`config.mk`:
```
export PLATFORM = ihp-sg13g2
export DESIGN_NAME = rail_pgood_monitor
export DESIGN_NICKNAME = d
export VERILOG_FILES = /design/src/rtl/rail_pgood_monitor.sv
export SDC_FILE = /design/constraint.sdc
export NUM_CORES = 1
export LEC_CHECK = 0
export BUFFER_PORTS_ARGS = -buffer_cell sg13g2_buf_2
export CAP_MARGIN = 40
export CORE_MARGIN = 22
export CORE_UTILIZATION = 45
export CTS_CLUSTER_SIZE = 4
export DETAILED_ROUTE_END_ITERATION = 6
export HOLD_SLACK_MARGIN = 0.05
export PLACE_DENSITY_LB_ADDON = 0.3
export SLEW_MARGIN = 20
export SYNTH_ARGS = -nofsm -noshare
export SYNTH_HDL_FRONTEND = slang
export SYNTH_SLANG_ARGS = --single-unit
```
`constraint.sdc`:
```
create_clock -name clk -period 4 [get_ports clk]
set_clock_uncertainty 0.05 [all_clocks]
set_input_delay 0.8 -clock clk [delete_from_list [all_inputs] [get_ports clk]]
set_output_delay 0.8 -clock clk [all_outputs]
set_load 0.02 [all_outputs]
```
`src/rtl/rail_pgood_monitor.sv`:
```
// rail_pgood_monitor: debounces regulator power-good returns, times rail
// ramp-up/ramp-down against the sequencer enables, checks enable ordering,
// gates the downstream system reset and latches the first fault code.
module rail_pgood_monitor #(
  parameter logic [31:0] TMO_ON  = 32'd1000,
  parameter logic [31:0] TMO_OFF = 32'd1000,
  parameter logic [7:0]  DEB     = 8'd4,
  parameter int          CW      = 32
) (
  input  logic       clk,
  input  logic       reset,
  input  logic [2:0] en,
  input  logic       rst_req,
  input  logic [2:0] pg_raw,
  input  logic       fault_clr,
  output logic [2:0] pg,
  output logic       all_good,
  output logic       sys_rst_n,
  output logic       fault,
  output logic [3:0] fault_code,
  output logic [2:0] mon_state
);

  typedef enum logic [2:0] {
    IDLE  = 3'd0,
    RAMP  = 3'd1,
    GOOD  = 3'd2,
    DOWN  = 3'd3,
    FAULT = 3'd4
  } state_t;

  localparam logic [CW-1:0] TMO_ON_C  = CW'(TMO_ON);
  localparam logic [CW-1:0] TMO_OFF_C = CW'(TMO_OFF);

  // Timer increment that sticks at all-ones instead of wrapping.
  function automatic logic [CW-1:0] sat_inc(input logic [CW-1:0] v);
    return (v == '1) ? v : v + CW'(1);
  endfunction

  // Lowest-numbered active detection wins.
  function automatic logic [3:0] pick_code(input logic [11:1] hits);
    logic [3:0] code;
    code = 4'd0;
    for (int c = 11; c >= 1; c--) begin
      if (hits[c]) code = 4'(c);
    end
    return code;
  endfunction

  state_t            state, state_nxt;
  logic [2:0]        sync_p0, sync_p1;
  logic [7:0]        deb_cnt [3];
  logic [2:0]        pg_p1;
  logic [2:0]        en_p1;
  logic [CW-1:0]     timer [3];
  logic [2:0]        armed_on, armed_off, reached;
  logic [2:0]        rise, fall, pg_fall;
  logic [11:1]       hits;
  logic [3:0]        det_code;

  assign rise      = en & ~en_p1;
  assign fall      = ~en & en_p1;
  assign pg_fall   = pg_p1 & ~pg;
  assign mon_state = state;

  // Two-flop synchroniser for the asynchronous power-good inputs.
  always_ff @(posedge clk or posedge reset) begin
    if (reset) begin
      sync_p0 <= '0;
      sync_p1 <= '0;
    end else begin
      sync_p0 <= pg_raw;
      sync_p1 <= sync_p0;
    end
  end

  // Debounce: pg follows the synced value only after DEB consecutive disagreeing cycles.
  always_ff @(posedge clk or posedge reset) begin
    if (reset) begin
      pg <= '0;
      for (int i = 0; i < 3; i++) deb_cnt[i] <= '0;
    end else begin
      for (int i = 0; i < 3; i++) begin
        if (sync_p1[i] != pg[i]) begin
          if (deb_cnt[i] + 8'd1 >= DEB) begin
            pg[i]      <= sync_p1[i];
            deb_cnt[i] <= '0;
          end else begin
            deb_cnt[i] <= deb_cnt[i] + 8'd1;
          end
        end else begin
          deb_cnt[i] <= '0;
        end
      end
    end
  end

  // History of en and pg for edge detection, and per-rail "has been up" flag for brownout.
  always_ff @(posedge clk or posedge reset) begin
    if (reset) begin
      en_p1   <= '0;
      pg_p1   <= '0;
      reached <= '0;
    end else begin
      en_p1   <= en;
      pg_p1   <= pg;
      reached <= (reached | pg) & ~rise;
    end
  end

  // Per-rail ramp timers: restart on any enable edge, stop once pg reaches the expected level.
  always_ff @(posedge clk or posedge reset) begin
    if (reset) begin
      armed_on  <= '0;
      armed_off <= '0;
      for (int i = 0; i < 3; i++) timer[i] <= '0;
    end else begin
      for (int i = 0; i < 3; i++) begin
        if (rise[i]) begin
          timer[i]     <= '0;
          armed_on[i]  <= 1'b1;
          armed_off[i] <= 1'b0;
        end else if (fall[i]) begin
          timer[i]     <= '0;
          armed_on[i]  <= 1'b0;
          armed_off[i] <= 1'b1;
        end else begin
          if (armed_on[i] && pg[i]) armed_on[i] <= 1'b0;
          if (armed_off[i] && !pg[i]) armed_off[i] <= 1'b0;
          if (armed_on[i] || armed_off[i]) timer[i] <= sat_inc(timer[i]);
        end
      end
    end
  end

  // Raw fault detections, one bit per code, then priority-encoded.
  always_comb begin
    hits = '0;
    for (int i = 0; i < 3; i++) begin
      hits[1 + i] = armed_on[i]  && (timer[i] == TMO_ON_C)  && !pg[i];
      hits[4 + i] = armed_off[i] && (timer[i] == TMO_OFF_C) &&  pg[i];
      hits[7 + i] = pg_fall[i] && en[i] && reached[i];
    end
    hits[10] = rise[1] && !pg[0];
    hits[11] = rise[2] && !pg[1];
    det_code = pick_code(hits);
  end

  // FSM state register.
  always_ff @(posedge clk or posedge reset) begin
    if (reset) state <= IDLE;
    else       state <= state_nxt;
  end

  // FSM next-state: any detection outside FAULT preempts the normal transitions.
  always_comb begin
    state_nxt = state;
    if (state != FAULT && det_code != 4'd0) begin
      state_nxt = FAULT;
    end else begin
      case (state)
        IDLE:  if (en != 3'b000) state_nxt = RAMP;
        RAMP:  begin
          if (en == 3'b111 && pg == 3'b111) state_nxt = GOOD;
          else if (en == 3'b000)            state_nxt = DOWN;
        end
        GOOD:  if (fall != 3'b000) state_nxt = DOWN;
        DOWN:  begin
          if (rise != 3'b000)                         state_nxt = RAMP;
          else if (en == 3'b000 && pg == 3'b000)      state_nxt = IDLE;
        end
        FAULT: if (fault_clr && en == 3'b000) state_nxt = IDLE;
        default: state_nxt = IDLE;
      endcase
    end
  end

  // Registered status outputs track the state being entered, so sys_rst_n drops on the edge leaving GOOD.
  always_ff @(posedge clk or posedge reset) begin
    if (reset) begin
      all_good   <= 1'b0;
      sys_rst_n  <= 1'b0;
      fault      <= 1'b0;
      fault_code <= 4'd0;
    end else begin
      all_good  <= (state_nxt == GOOD);
      sys_rst_n <= (state_nxt == GOOD) && rst_req;
      fault     <= (state_nxt == FAULT);
      if (state != FAULT && det_code != 4'd0)
        fault_code <= det_code;
      else if (state == FAULT && state_nxt == IDLE)
        fault_code <= 4'd0;
    end
  end

endmodule
```
; Word-level counts from Yosys, hierarchy flattened
; Cells that the tools add are included.
[word_totals]
wordCells = 184
inputBits = 10
reg_bits = 154
out_inout_bits = 13
[op_classes]
n_lt_le_gt_ge = 3
bitwise = 9
muxes = 58
reduce_logical = 62
addsub = 6
n_eq_ne = 21
[op_table]
columns = cell, count
row1 = $mux W32, 12
row2 = $add A32 B1 Y32 const B, 3
row3 = $eq A32 B10 Y1 const B, 3
row4 = $eq A32 B32 Y1 const B, 3
row5 = $mux W4, 13
row6 = $mux W8, 6
row7 = $reduce_bool A3 Y1, 12
row8 = $logic_and A1 B1 Y1, 32
row9 = $add A8 B1 Y8 const B, 3
row10 = $ge A8 B3 Y1 const B, 3
row11 = $mux W3, 8
row12 = $mux W1, 18
row13 = $pmux W3 S5, 1
row14 = $and A3 B3 Y3, 4
row15 = $eq A3 B3 Y1 const B, 4
row16 = $logic_not A3 Y1, 4
row17 = $ne A3 B3 Y1 const B, 4
row18 = $not A3 Y3, 4
row19 = $reduce_and A2 Y1, 6
row20 = $eq A3 B2 Y1 const B, 3
row21 = $reduce_bool A4 Y1, 1
row22 = $eq A3 B1 Y1 const B, 1
row23 = $logic_not A1 Y1, 3
row24 = $logic_or A1 B1 Y1, 3
row25 = other kinds (3), 5

; Depth between registers and ports, before layout
; Gate-level depths: netlist of run 1.
[depth]
word_depth = 21
ltp_mapped = 10
depth_no_buf = 7

; Worst setup path after synthesis of run 1
; OpenSTA, ideal clock, no wires.
[synth_timing]
path_kind = input to register
start = in en[1]
end = reg fault_code[0]
arrival_ns = 1.613
path_stages = 8
path_buffers = 1
setup_slack_ns = 2.218
t_required_ns = 3.831
setup_time_ns = 0.119
path_cell_list = buf_1 nand2b_1 nor2_1 o21ai_1 a21o_1 a221oi_1 o21ai_1 a21o_1
[synth_via]
elab_chain_cells = 18
elab_cells_between_ends = 39
classes_between = eq/ne (1) / mux (20) / bitwise (3) / reduce/logical (15)
[synth_rtl]
columns = item, line_no
row1 = "start, declared", 12  ; input logic [2:0] en,
row2 = $and A3 B3 Y3, 61  ; assign rise = en & ~en_p1;
row3 = $logic_and A1 B1 Y1, 144  ; hits[10] = rise[1] && !pg[0];
row4 = $mux W4 (10 in series), 45  ; if (hits[c]) code = 4'(c);
row5 = $reduce_bool A4 Y1, "158, 189"
row6 = $logic_and A1 B1 Y1, "158, 189"
row7 = $mux W3, 158  ; if (state != FAULT && det_code != 4'd0) begin
row8 = $logic_not A3 Y1, 191  ; else if (state == FAULT && state_nxt == IDLE)
row9 = $logic_and A1 B1 Y1, 191
row10 = $reduce_bool A2 Y1 (no source line), --
row11 = "end signal, assigned", 190  ; fault_code <= det_code;
row12 = "end, declared", 20  ; output logic [3:0] fault_code,
; Several ways; a longest one is shown, not always the timed one.
; A chain may end at the register's enable or synchronous reset.

; Worst setup path in the final report of run 1
[layout_timing]
start = reg timer[64] (netlist bit)
end = reg timer[80] (netlist bit)
[layout_via]
elab_chain_cells = 5
elab_cells_between_ends = 8
classes_between = add/sub (1) / eq/ne (2) / mux (4) / reduce/logical (1)
[layout_rtl]
columns = item, line_no
row1 = "start, declared", 55  ; logic [CW-1:0] timer [3];
row2 = "start signal, assigned by index", 130  ; if (armed_on[i] || armed_off[i]) timer[i] <= sat_inc(timer[i]);
row3 = $add A32 B1 Y32, 37  ; return (v == '1) ? v : v + CW'(1);
row4 = $mux W32, 37
row5 = $mux W32, 130
row6 = $mux W32, 123  ; end else if (fall[i]) begin
row7 = $mux W32, 119  ; if (rise[i]) begin
; Several ways; a longest one is shown, not always the timed one. The select of a mux whose other input is x is not followed.

==> results.cfg, run 1 <==
[timing]
rsz0062_at_grt = false
final.min_clock_period_ns = 1.825
finalSetupViolations = 0
fin_tns_setup_ns = 0
slew_viol_final = 0
final_hold_viol_count = 0
worst_pin_slew_ns = 0.4195
fmax_ghz = 0.5478
fin_ws_ns = 2.175
drv_fanout = 1
max_slew_margin_pct = 83.27
fin_crit_sh_pct = 45.64

[critical_path]
worstPathRequired_ns = 4.19
crit_path_end = timer[80]
crit_type = flop to flop
r2r-start = timer[64]
r2r_end = timer[80]
cp-start-kind = flop
reg2reg_slack_ns = 2.17
path_max_fanout = 8
r2r_cells = 6
arrival_ns = 2.01
crit_path_start = timer[64]
worstSetupEndpointType = flop

[placed_design]
hpwlAfterDp_um = 14770
place_ws_ns = 1.985
io_buffer_count = 22
placedInstanceArea_um2 = 12670
dpl.cell_count = 746
place_congestion = 0.4759

[min_path]
hold_class = flop to flop
min_from = sync_p0[0]

[grt]
use_metal2_pct = 16.16
grt_pass1_wl_um = 33080
antenna_found_initial = 0
metal3_usage_pct = 9.294
grt_max_degree = 17
grt_pass1_vias = 5395
busiest_layer = Metal2
grt_overflow_total = 0
grtUsagemetal4_pct = 0.07971
track_usage_pct = 6.187

[cells_and_area]
syn_to_final_growth_pct = 12.77
nets = 807
finalNonFillerCells = 802
fillers = 1525
drive_above_1_share_pct = 10.97
fin_area_um2 = 14210
ff_latch_area_um2 = 6613
diodes = 0
fin_util_pct = 51.15
multi_input_area_um2 = 5425

[route]
viasPerCell = 6.388
drcViolationCount = 0
drt-initial-drc-count = 172
dr_wl_metal3_um = 8249
via_count = 5123
routed_wl_um = 19870
drtPass1Iterations = 4
wl_metal2_um = 11300
wl_per_cell_um = 24.78
wl_metal4_um = 326
drtAntennaViolNets = 0

[floorplan]
start_util_pct = 45.36
core-area_um2 = 27780
taps = 0
die_x_um = 211.3
dieArea_um2 = 44660
rows = 44
pin_count = 23
die_y_um = 211.3

[cts]
cts_tree = built
cts_max_level = 5
clockBufferDepth = 3
clk_pin_slew_ns = 0.02
cts_root_buf = buf_8
cts_setup_buffers = 0
cts_made_buffers = 49
clock_latency_ns = 0.37
clock_sinks = 135
post_cts_resized = 0
ctsHoldBuffers = 0

[synthesis]
syn_inst = 724
synth_top_area_share_pct = 52.48
synth_top_area_cell = dfrbpq_1
synth_area_per_cell_um2 = 17.40
synth_fp_nets = 734
synthTopCellsByArea = dfrbpq_1, xor2_1, nor2_1, nand4_1, nand2_1
yosysWarnings = 1
synth.ff_latch_count = 135
synthDistinctLibCells = 33
ys_seq_area_share_pct = 52.48
synth.cell_area_um2 = 12600

[status]
outcome = finished with violations
violations = max-fanout violations

[power]
power_leakage_nw = 935.7
ir_drop_mv = 5.160
power.density_nw_per_um2 = 291.8

[run]
maxCapViolations = 0
## per-layer routing
layer | vias to the layer above | share of wire [%]
Metal1 | 2720 | -
Metal2 | 2341 | 57
Metal3 | 62 | 42
Metal4 | 0 | 1.6
Metal5 | - | 0
## worst min-delay path by stage
stage	end	depth (start not counted)	slack (ns)
3_3_place_gp	sync_p1[2]	0	0.13
6_report	sync_p1[0]	0	0.14
5_1_grt	sync_p1[2]	0	0.15
2_1_floorplan	sync_p1[0]	0	0.13
3_5_place_dp	sync_p1[0]	0	0.13
4_1_cts	sync_p1[0]	0	0.14
## Yosys cell counts, drive strengths merged
| master | number |
|---|---|
| nor3 | 17 |
| dfrbpq | 135 |
| nand3 | 32 |
| a22oi | 3 |
| or2 | 1 |
| nand2 | 60 |
| a221oi | 3 |
| and4 | 11 |
| nor4 | 32 |
| buf | 42 |
| xnor2 | 28 |
| a21oi | 16 |
| and2 | 24 |
| or3 | 2 |
| o21ai | 15 |
| a21o | 5 |
| nand2b | 6 |
| nor2b | 12 |
| or4 | 2 |
| mux2 | 5 |
| nor2 | 125 |
| nand4 | 40 |
| xor2 | 69 |
| and3 | 16 |
| inv | 23 |
## power by group
| group | internal (mW) | switching [mW] |
|---|---|---|
| Sequential | 2.01 | 0.0824 |
| Combinational | 0.155 | 0.222 |
| Clock | 1.19 | 0.484 |
| Total | 3.36 | 0.788 |
## metrics by stage
stage / hold slack [ns] / total power [mW]
2_1_floorplan: 0.1336 / 2.400
3_3_place_gp: 0.1343 / 2.478
3_5_place_dp: 0.1342 / 2.492
4_1_cts: 0.1410 / 4.174
5_1_grt: 0.1508 / 4.298
6_report: 0.1407 / 4.147
## cell type report
cell class | instances | area share, %
clock buffer | 49 | 10.58
clock inverter | 7 | 0.2681
inverter | 23 | 0.8810
multi-input combinational | 524 | 38.18
sequential | 135 | 46.54
timing repair buffer | 64 | 3.550
## cells by family (layout without fill, tap and decap cells)
kind of cell | after synthesis | after routing | share of synthesized area (%)
and+or+nand+nor | 380 | 380 | 27.82
DFF | 135 | 135 | 52.48
xor gates and xnor gates | 97 | 97 | 11.17
buffers and inverters | 65 | 143 | 4.464
AOI/OAI and AO/OA | 42 | 42 | 3.340
muxes | 5 | 5 | 0.7199
## state kept, by name, indices dropped and copies added (netlist names)
register	flops
en_p1	3
sync_p0	3
sys_rst_n	1
mon_state	2
deb_cnt	6
timer	96
armed_off	3
armed_on	3
fault_code	4
fault	1
reached	3
pg_p1	3
all_good	1
pg	3
sync_p1	3
## cell usage in the layout (no fill, tap or decap), types with 2 or more instances in the layout
master	count
dfrbpq_1	135
nor2_1	121
xor2_1	69
nand2_1	59
buf_1	42
nand4_1	40
buf_8	33
nand3_1	32
inv_1	30
xnor2_1	28
and2_1	24
nor4_1	24
buf_2	22
a21oi_1	16
buf_16	16
and3_1	15
o21ai_1	15
nor3_1	14
nor2b_1	12
and4_1	11
nor4_2	8
nand2b_1	6
a21o_1	5
mux2_1	5
nor2_2	4
a221oi_1	3
a22oi_1	3
nor3_2	3
or3_1	2
or4_1	2
## worst max-delay path, stage by stage, from the launching register on
cell	delay, ns
dfrbpq_1	0.25
and4_1	0.21
nand4_1	0.39
nor4_2	0.40
nand4_1	0.20
xor2_1	0.13
nor2_1	0.06
Note: power is estimated with default switching activity, not from simulation.
==> run 2: changes to the inputs <==
Clock period 4 ns to 1.65 ns, I/O delays scaled along.
==> run 2 against run 1 <==
The run still ends with max-fanout violations unresolved. Largest power group unchanged. Fmax is 18% higher. Largest cell class unchanged. Final area up 3.6%. Core utilization is 1.8 points higher. Clock power is 140% higher.
==> results.cfg, run 2 (synthesis results as in run 1) <==
[cts]
cts_max_level = 5
clock_latency_ns = 0.37
cts_root_buf = buf_8
clockBufferDepth = 3
cts_tree = built
clock_sinks = 135
cts_made_buffers = 49
clk_pin_slew_ns = 0.03

[floorplan]
taps = 0
die_y_um = 211.3
start_util_pct = 45.36
die_x_um = 211.3
rows = 44
core-area_um2 = 27780
pin_count = 23
dieArea_um2 = 44660

[critical_path]
arrival_ns = 1.73
path_max_fanout = 5
r2r-start = timer[32]
crit_type = flop to flop
worstSetupEndpointType = flop
critPathMaxStageDelay_ns = 0.29
cp-start-kind = flop
slowest_stage = or4_1
path_cells = and3_2, nand4_1, or4_1, nor3_2, buf_1, nand3_1, xor2_1, nor2_1
critPathBufInv = 1
crit_path_start = timer[32]
worstPathRequired_ns = 1.84
cpLargestDelayFamily = simple AND/OR/NAND/NOR gates

[grt]
grt_pass1_vias = 5392
antenna_found_initial = 0
track_usage_pct = 6.237
grt_overflow_total = 0
grt_max_degree = 17
grt_pass1_wl_um = 33420

[status]
outcome = finished with violations
violations = max-fanout violations

[cells_and_area]
diodes = 0
fin_util_pct = 52.98
largest_reg_flops = 96
final_common_cell = dfrbpq_1
syn_to_final_growth_pct = 16.82
largest_registers = timer (96), deb_cnt (6), fault_code (4)
mostFrequentLayoutCells = dfrbpq_1, nor2_1, buf_1
finalNonFillerCells = 852
nets = 857
ff_latch_area_um2 = 6617
fin_area_um2 = 14720
multi_input_area_um2 = 5461
fillers = 1523
top_register = timer
drive_above_1_share_pct = 12.79

[route]
via_count = 5374
wl_per_cell_um = 23.60
dr_wl_metal3_um = 8156
wl_metal4_um = 541
drt-initial-drc-count = 219
drtPass1Iterations = 4
drtAntennaViolNets = 0
drcViolationCount = 0
wl_metal2_um = 11410
routed_wl_um = 20100
viasPerCell = 6.308

[timing]
worst_pin_slew_ns = 0.3383
fin_tns_setup_ns = 0
fin_crit_sh_pct = 93.42
final.min_clock_period_ns = 1.541
fin_ws_ns = 0.1085
finalSetupViolations = 0
max_slew_margin_pct = 86.51
slew_viol_final = 0
drv_fanout = 1
final_hold_viol_count = 0
fmax_ghz = 0.6487
fin_hold_ws_ns = 0.1405

[power]
power_leakage_nw = 905.4
ir_drop_mv = 14.17
power.density_nw_per_um2 = 688.3
total_power_mw = 10.13

[placed_design]
hpwlAfterDp_um = 14790
place_ws_ns = 0.02006
io_buffer_count = 22
dpl.cell_count = 779
place_congestion = 0.4743
placedInstanceArea_um2 = 12930

[min_path]
hold_class = primary input to asynchronous set/reset pin

[run]
maxCapViolations = 0
==> run 2: power breakdown <==
group	switching [mW]	internal (mW)	total, mW
Sequential	0.192	4.88	5.08
Clock	1.18	2.88	4.06
Combinational	0.565	0.424	0.990
Total	1.94	8.19	10.1
==> run 2: layout make-up <==
| cell class | instances | share of cell area (%) |
|---|---|---|
| sequential | 135 | 44.95 |
| clock buffer | 49 | 10.22 |
| clock inverter | 7 | 0.2588 |
| multi-input combinational | 524 | 37.10 |
| inverter | 23 | 0.8875 |
| timing repair buffer | 114 | 6.582 |
==> run 2: worst paths after layout <==
kind / slack [ns] / depth (start not counted) / to
worst max register to register: 0.11 / 8 / timer[59]
worst min-delay path: 0.14 / 2 / pg[1]
worst min register to register: 0.14 / 0 / sync_p1[0]
worst max-delay path: 0.11 / 8 / timer[59]
max in group asynchronous: 0.90 / 4 / timer[10]
min in group clk: 0.14 / 0 / sync_p1[0]
==> run 2: repair_timing <==
action	in CTS	in global routing
hold buffers	4	1
hold endpoints to repair	4	1
setup endpoints to repair	0	45
gates resized for setup	0	11
setup buffers	0	13
==> run 2: metal layers <==
| layer | up-vias | track usage [%] | part of all wire (%) |
|---|---|---|---|
| Metal5 | - | 0 | 0 |
| Metal4 | 0 | 0 | 2.7 |
| Metal3 | 113 | 9.379 | 41 |
| Metal2 | 2443 | 16.36 | 57 |
| Metal1 | 2818 | - | - |
==> run 3: changes to the inputs <==
Settings changed: CTS_BUF_LIST set to sg13g2_buf_4 sg13g2_buf_8.
==> run 3 against run 2 <==
The run still ends with max-fanout violations unresolved. Clock power down 20%. Hold slack got worse by 0.034 ns. Critical path type unchanged. Combinational power barely moved.
==> results.cfg, run 3 (synthesis results as in run 1) <==
[grt]
antenna_found_initial = 0
grt_pass1_wl_um = 33190
grt_max_degree = 17
grt_overflow_total = 0
track_usage_pct = 6.172
grt_pass1_vias = 5390

[cts]
cts_root_buf = buf_8
cts_max_level = 5
clock_sinks = 135
clk_pin_slew_ns = 0.03
clock_latency_ns = 0.30
clockBufferDepth = 3
cts_tree = built
cts_made_buffers = 49

[min_path]
min_from = en[2]
hold_class = primary input to flop

[floorplan]
dieArea_um2 = 44660
die_y_um = 211.3
pin_count = 23
taps = 0
core-area_um2 = 27780
rows = 44
die_x_um = 211.3
start_util_pct = 45.36

[power]
clock_power_share_pct = 34.8
p_int_mw = 7.486
ir_drop_mv = 8.905
total_power_mw = 9.294
power.density_nw_per_um2 = 648.2
p_sw_mw = 1.808
seqPwrFrac_pct = 54.6
power_leakage_nw = 915.3
pwr-share-comb_pct = 10.6
p_sw_share_pct = 19.45

[timing]
max_slew_margin_pct = 86.26
fin_hold_ws_ns = 0.1067
final_hold_viol_count = 0
slew_viol_final = 0
drv_fanout = 1
finalSetupViolations = 0
fin_crit_sh_pct = 93.71
worst_pin_slew_ns = 0.3445
fin_ws_ns = 0.1038
final.min_clock_period_ns = 1.546
fmax_ghz = 0.6467

[placed_design]
hpwlAfterDp_um = 14790
place_congestion = 0.4743
io_buffer_count = 22
place_ws_ns = 0.02006
placedInstanceArea_um2 = 12930

[critical_path]
path_max_fanout = 6
worstSetupEndpointType = flop
cp-start-kind = flop
arrival_ns = 1.68
worstPathRequired_ns = 1.78
r2r-start = timer[65]
crit_path_start = timer[65]
crit_type = flop to flop

[cells_and_area]
nets = 855
syn_to_final_growth_pct = 13.79
ff_latch_area_um2 = 6617
top_register = timer
fin_area_um2 = 14340
fillers = 1564
multi_input_area_um2 = 5461
final_common_cell = dfrbpq_1
largest_reg_flops = 96
largest_registers = timer (96), deb_cnt (6), fault_code (4)
diodes = 0
drive_above_1_share_pct = 12.82
fin_util_pct = 51.61
mostFrequentLayoutCells = dfrbpq_1, nor2_1, buf_1

[status]
outcome = finished with violations
violations = max-fanout violations

[route]
viasPerCell = 6.238
drtPass1Iterations = 4
via_count = 5302
drtAntennaViolNets = 0
wl_per_cell_um = 23.51
drt-initial-drc-count = 233
drcViolationCount = 0
routed_wl_um = 19990

[run]
maxCapViolations = 0
[run 3: cell count changes in the layout (fill, tap and decap cells not counted)]
cell | previous run | this run
dlygate4sd3_1 | 5 | 3
buf_8 | 33 | 49
buf_16 | 16 | 0
[run 3: repair_timing]
action                                 CTS  global route
endpoints found under the hold margin    3             0
resized for setup                        0            11
setup endpoints to repair                0            46
hold buffers                             3             0
setup buffers                            0            13
[run 3: critical path: stages (launching register included)]
cell and delay (ns):
dfrbpq_1 0.24, and4_1 0.23, nand4_1 0.14, buf_2 0.14, nor4_2 0.15, and3_2 0.21
nand3_1 0.10, xor2_1 0.12, nor2_1 0.05
[run 3: layout make-up]
class / count / area share [%]
multi-input combinational: 524 / 38.09
clock inverter: 7 / 0.2657
inverter: 23 / 0.9110
sequential: 135 / 46.15
clock buffer: 49 / 8.060
timing repair buffer: 112 / 6.529
[run 3: power groups by stage]
| stage | logic [mW] | registers [mW] | clock network, mW |
|---|---|---|---|
| floorplan | 0.720 | 5.07 | 0 |
| global placement | 0.943 | 5.10 | 0 |
| detailed placement | 0.960 | 5.11 | 0 |
| CTS | 0.971 | 5.08 | 3.27 |
| global route | 1.10 | 5.11 | 3.44 |
| finish | 0.987 | 5.08 | 3.23 |
[run 3: through the flow]
stage | setup TNS (ns) | std cells
after floorplan | 0 | 724
after global placement | 0 | 779
after detailed placement | 0 | 779
after CTS | 0 | 838
after global routing | -0.06464 | 850
final | 0 | 850
[run 3: worst paths after layout]
path | endpoint | slack (ns) | cells after the start
max | timer[92] | 0.10 | 8
min | en_p1[2] | 0.11 | 1
max reg2reg | timer[92] | 0.10 | 8
min reg2reg | sync_p1[0] | 0.14 | 0
max in group asynchronous | timer[10] | 0.83 | 4
min in group asynchronous | pg[1] | 0.22 | 2
[run 3: routing by layer]
layer   track usage, %  vias to the layer above  wire (µm)
Metal1               -                     2812          -
Metal2           16.05                     2399      11320
Metal3           9.387                       89       8105
Metal4               0                        2        520
Metal5               0                        -         37
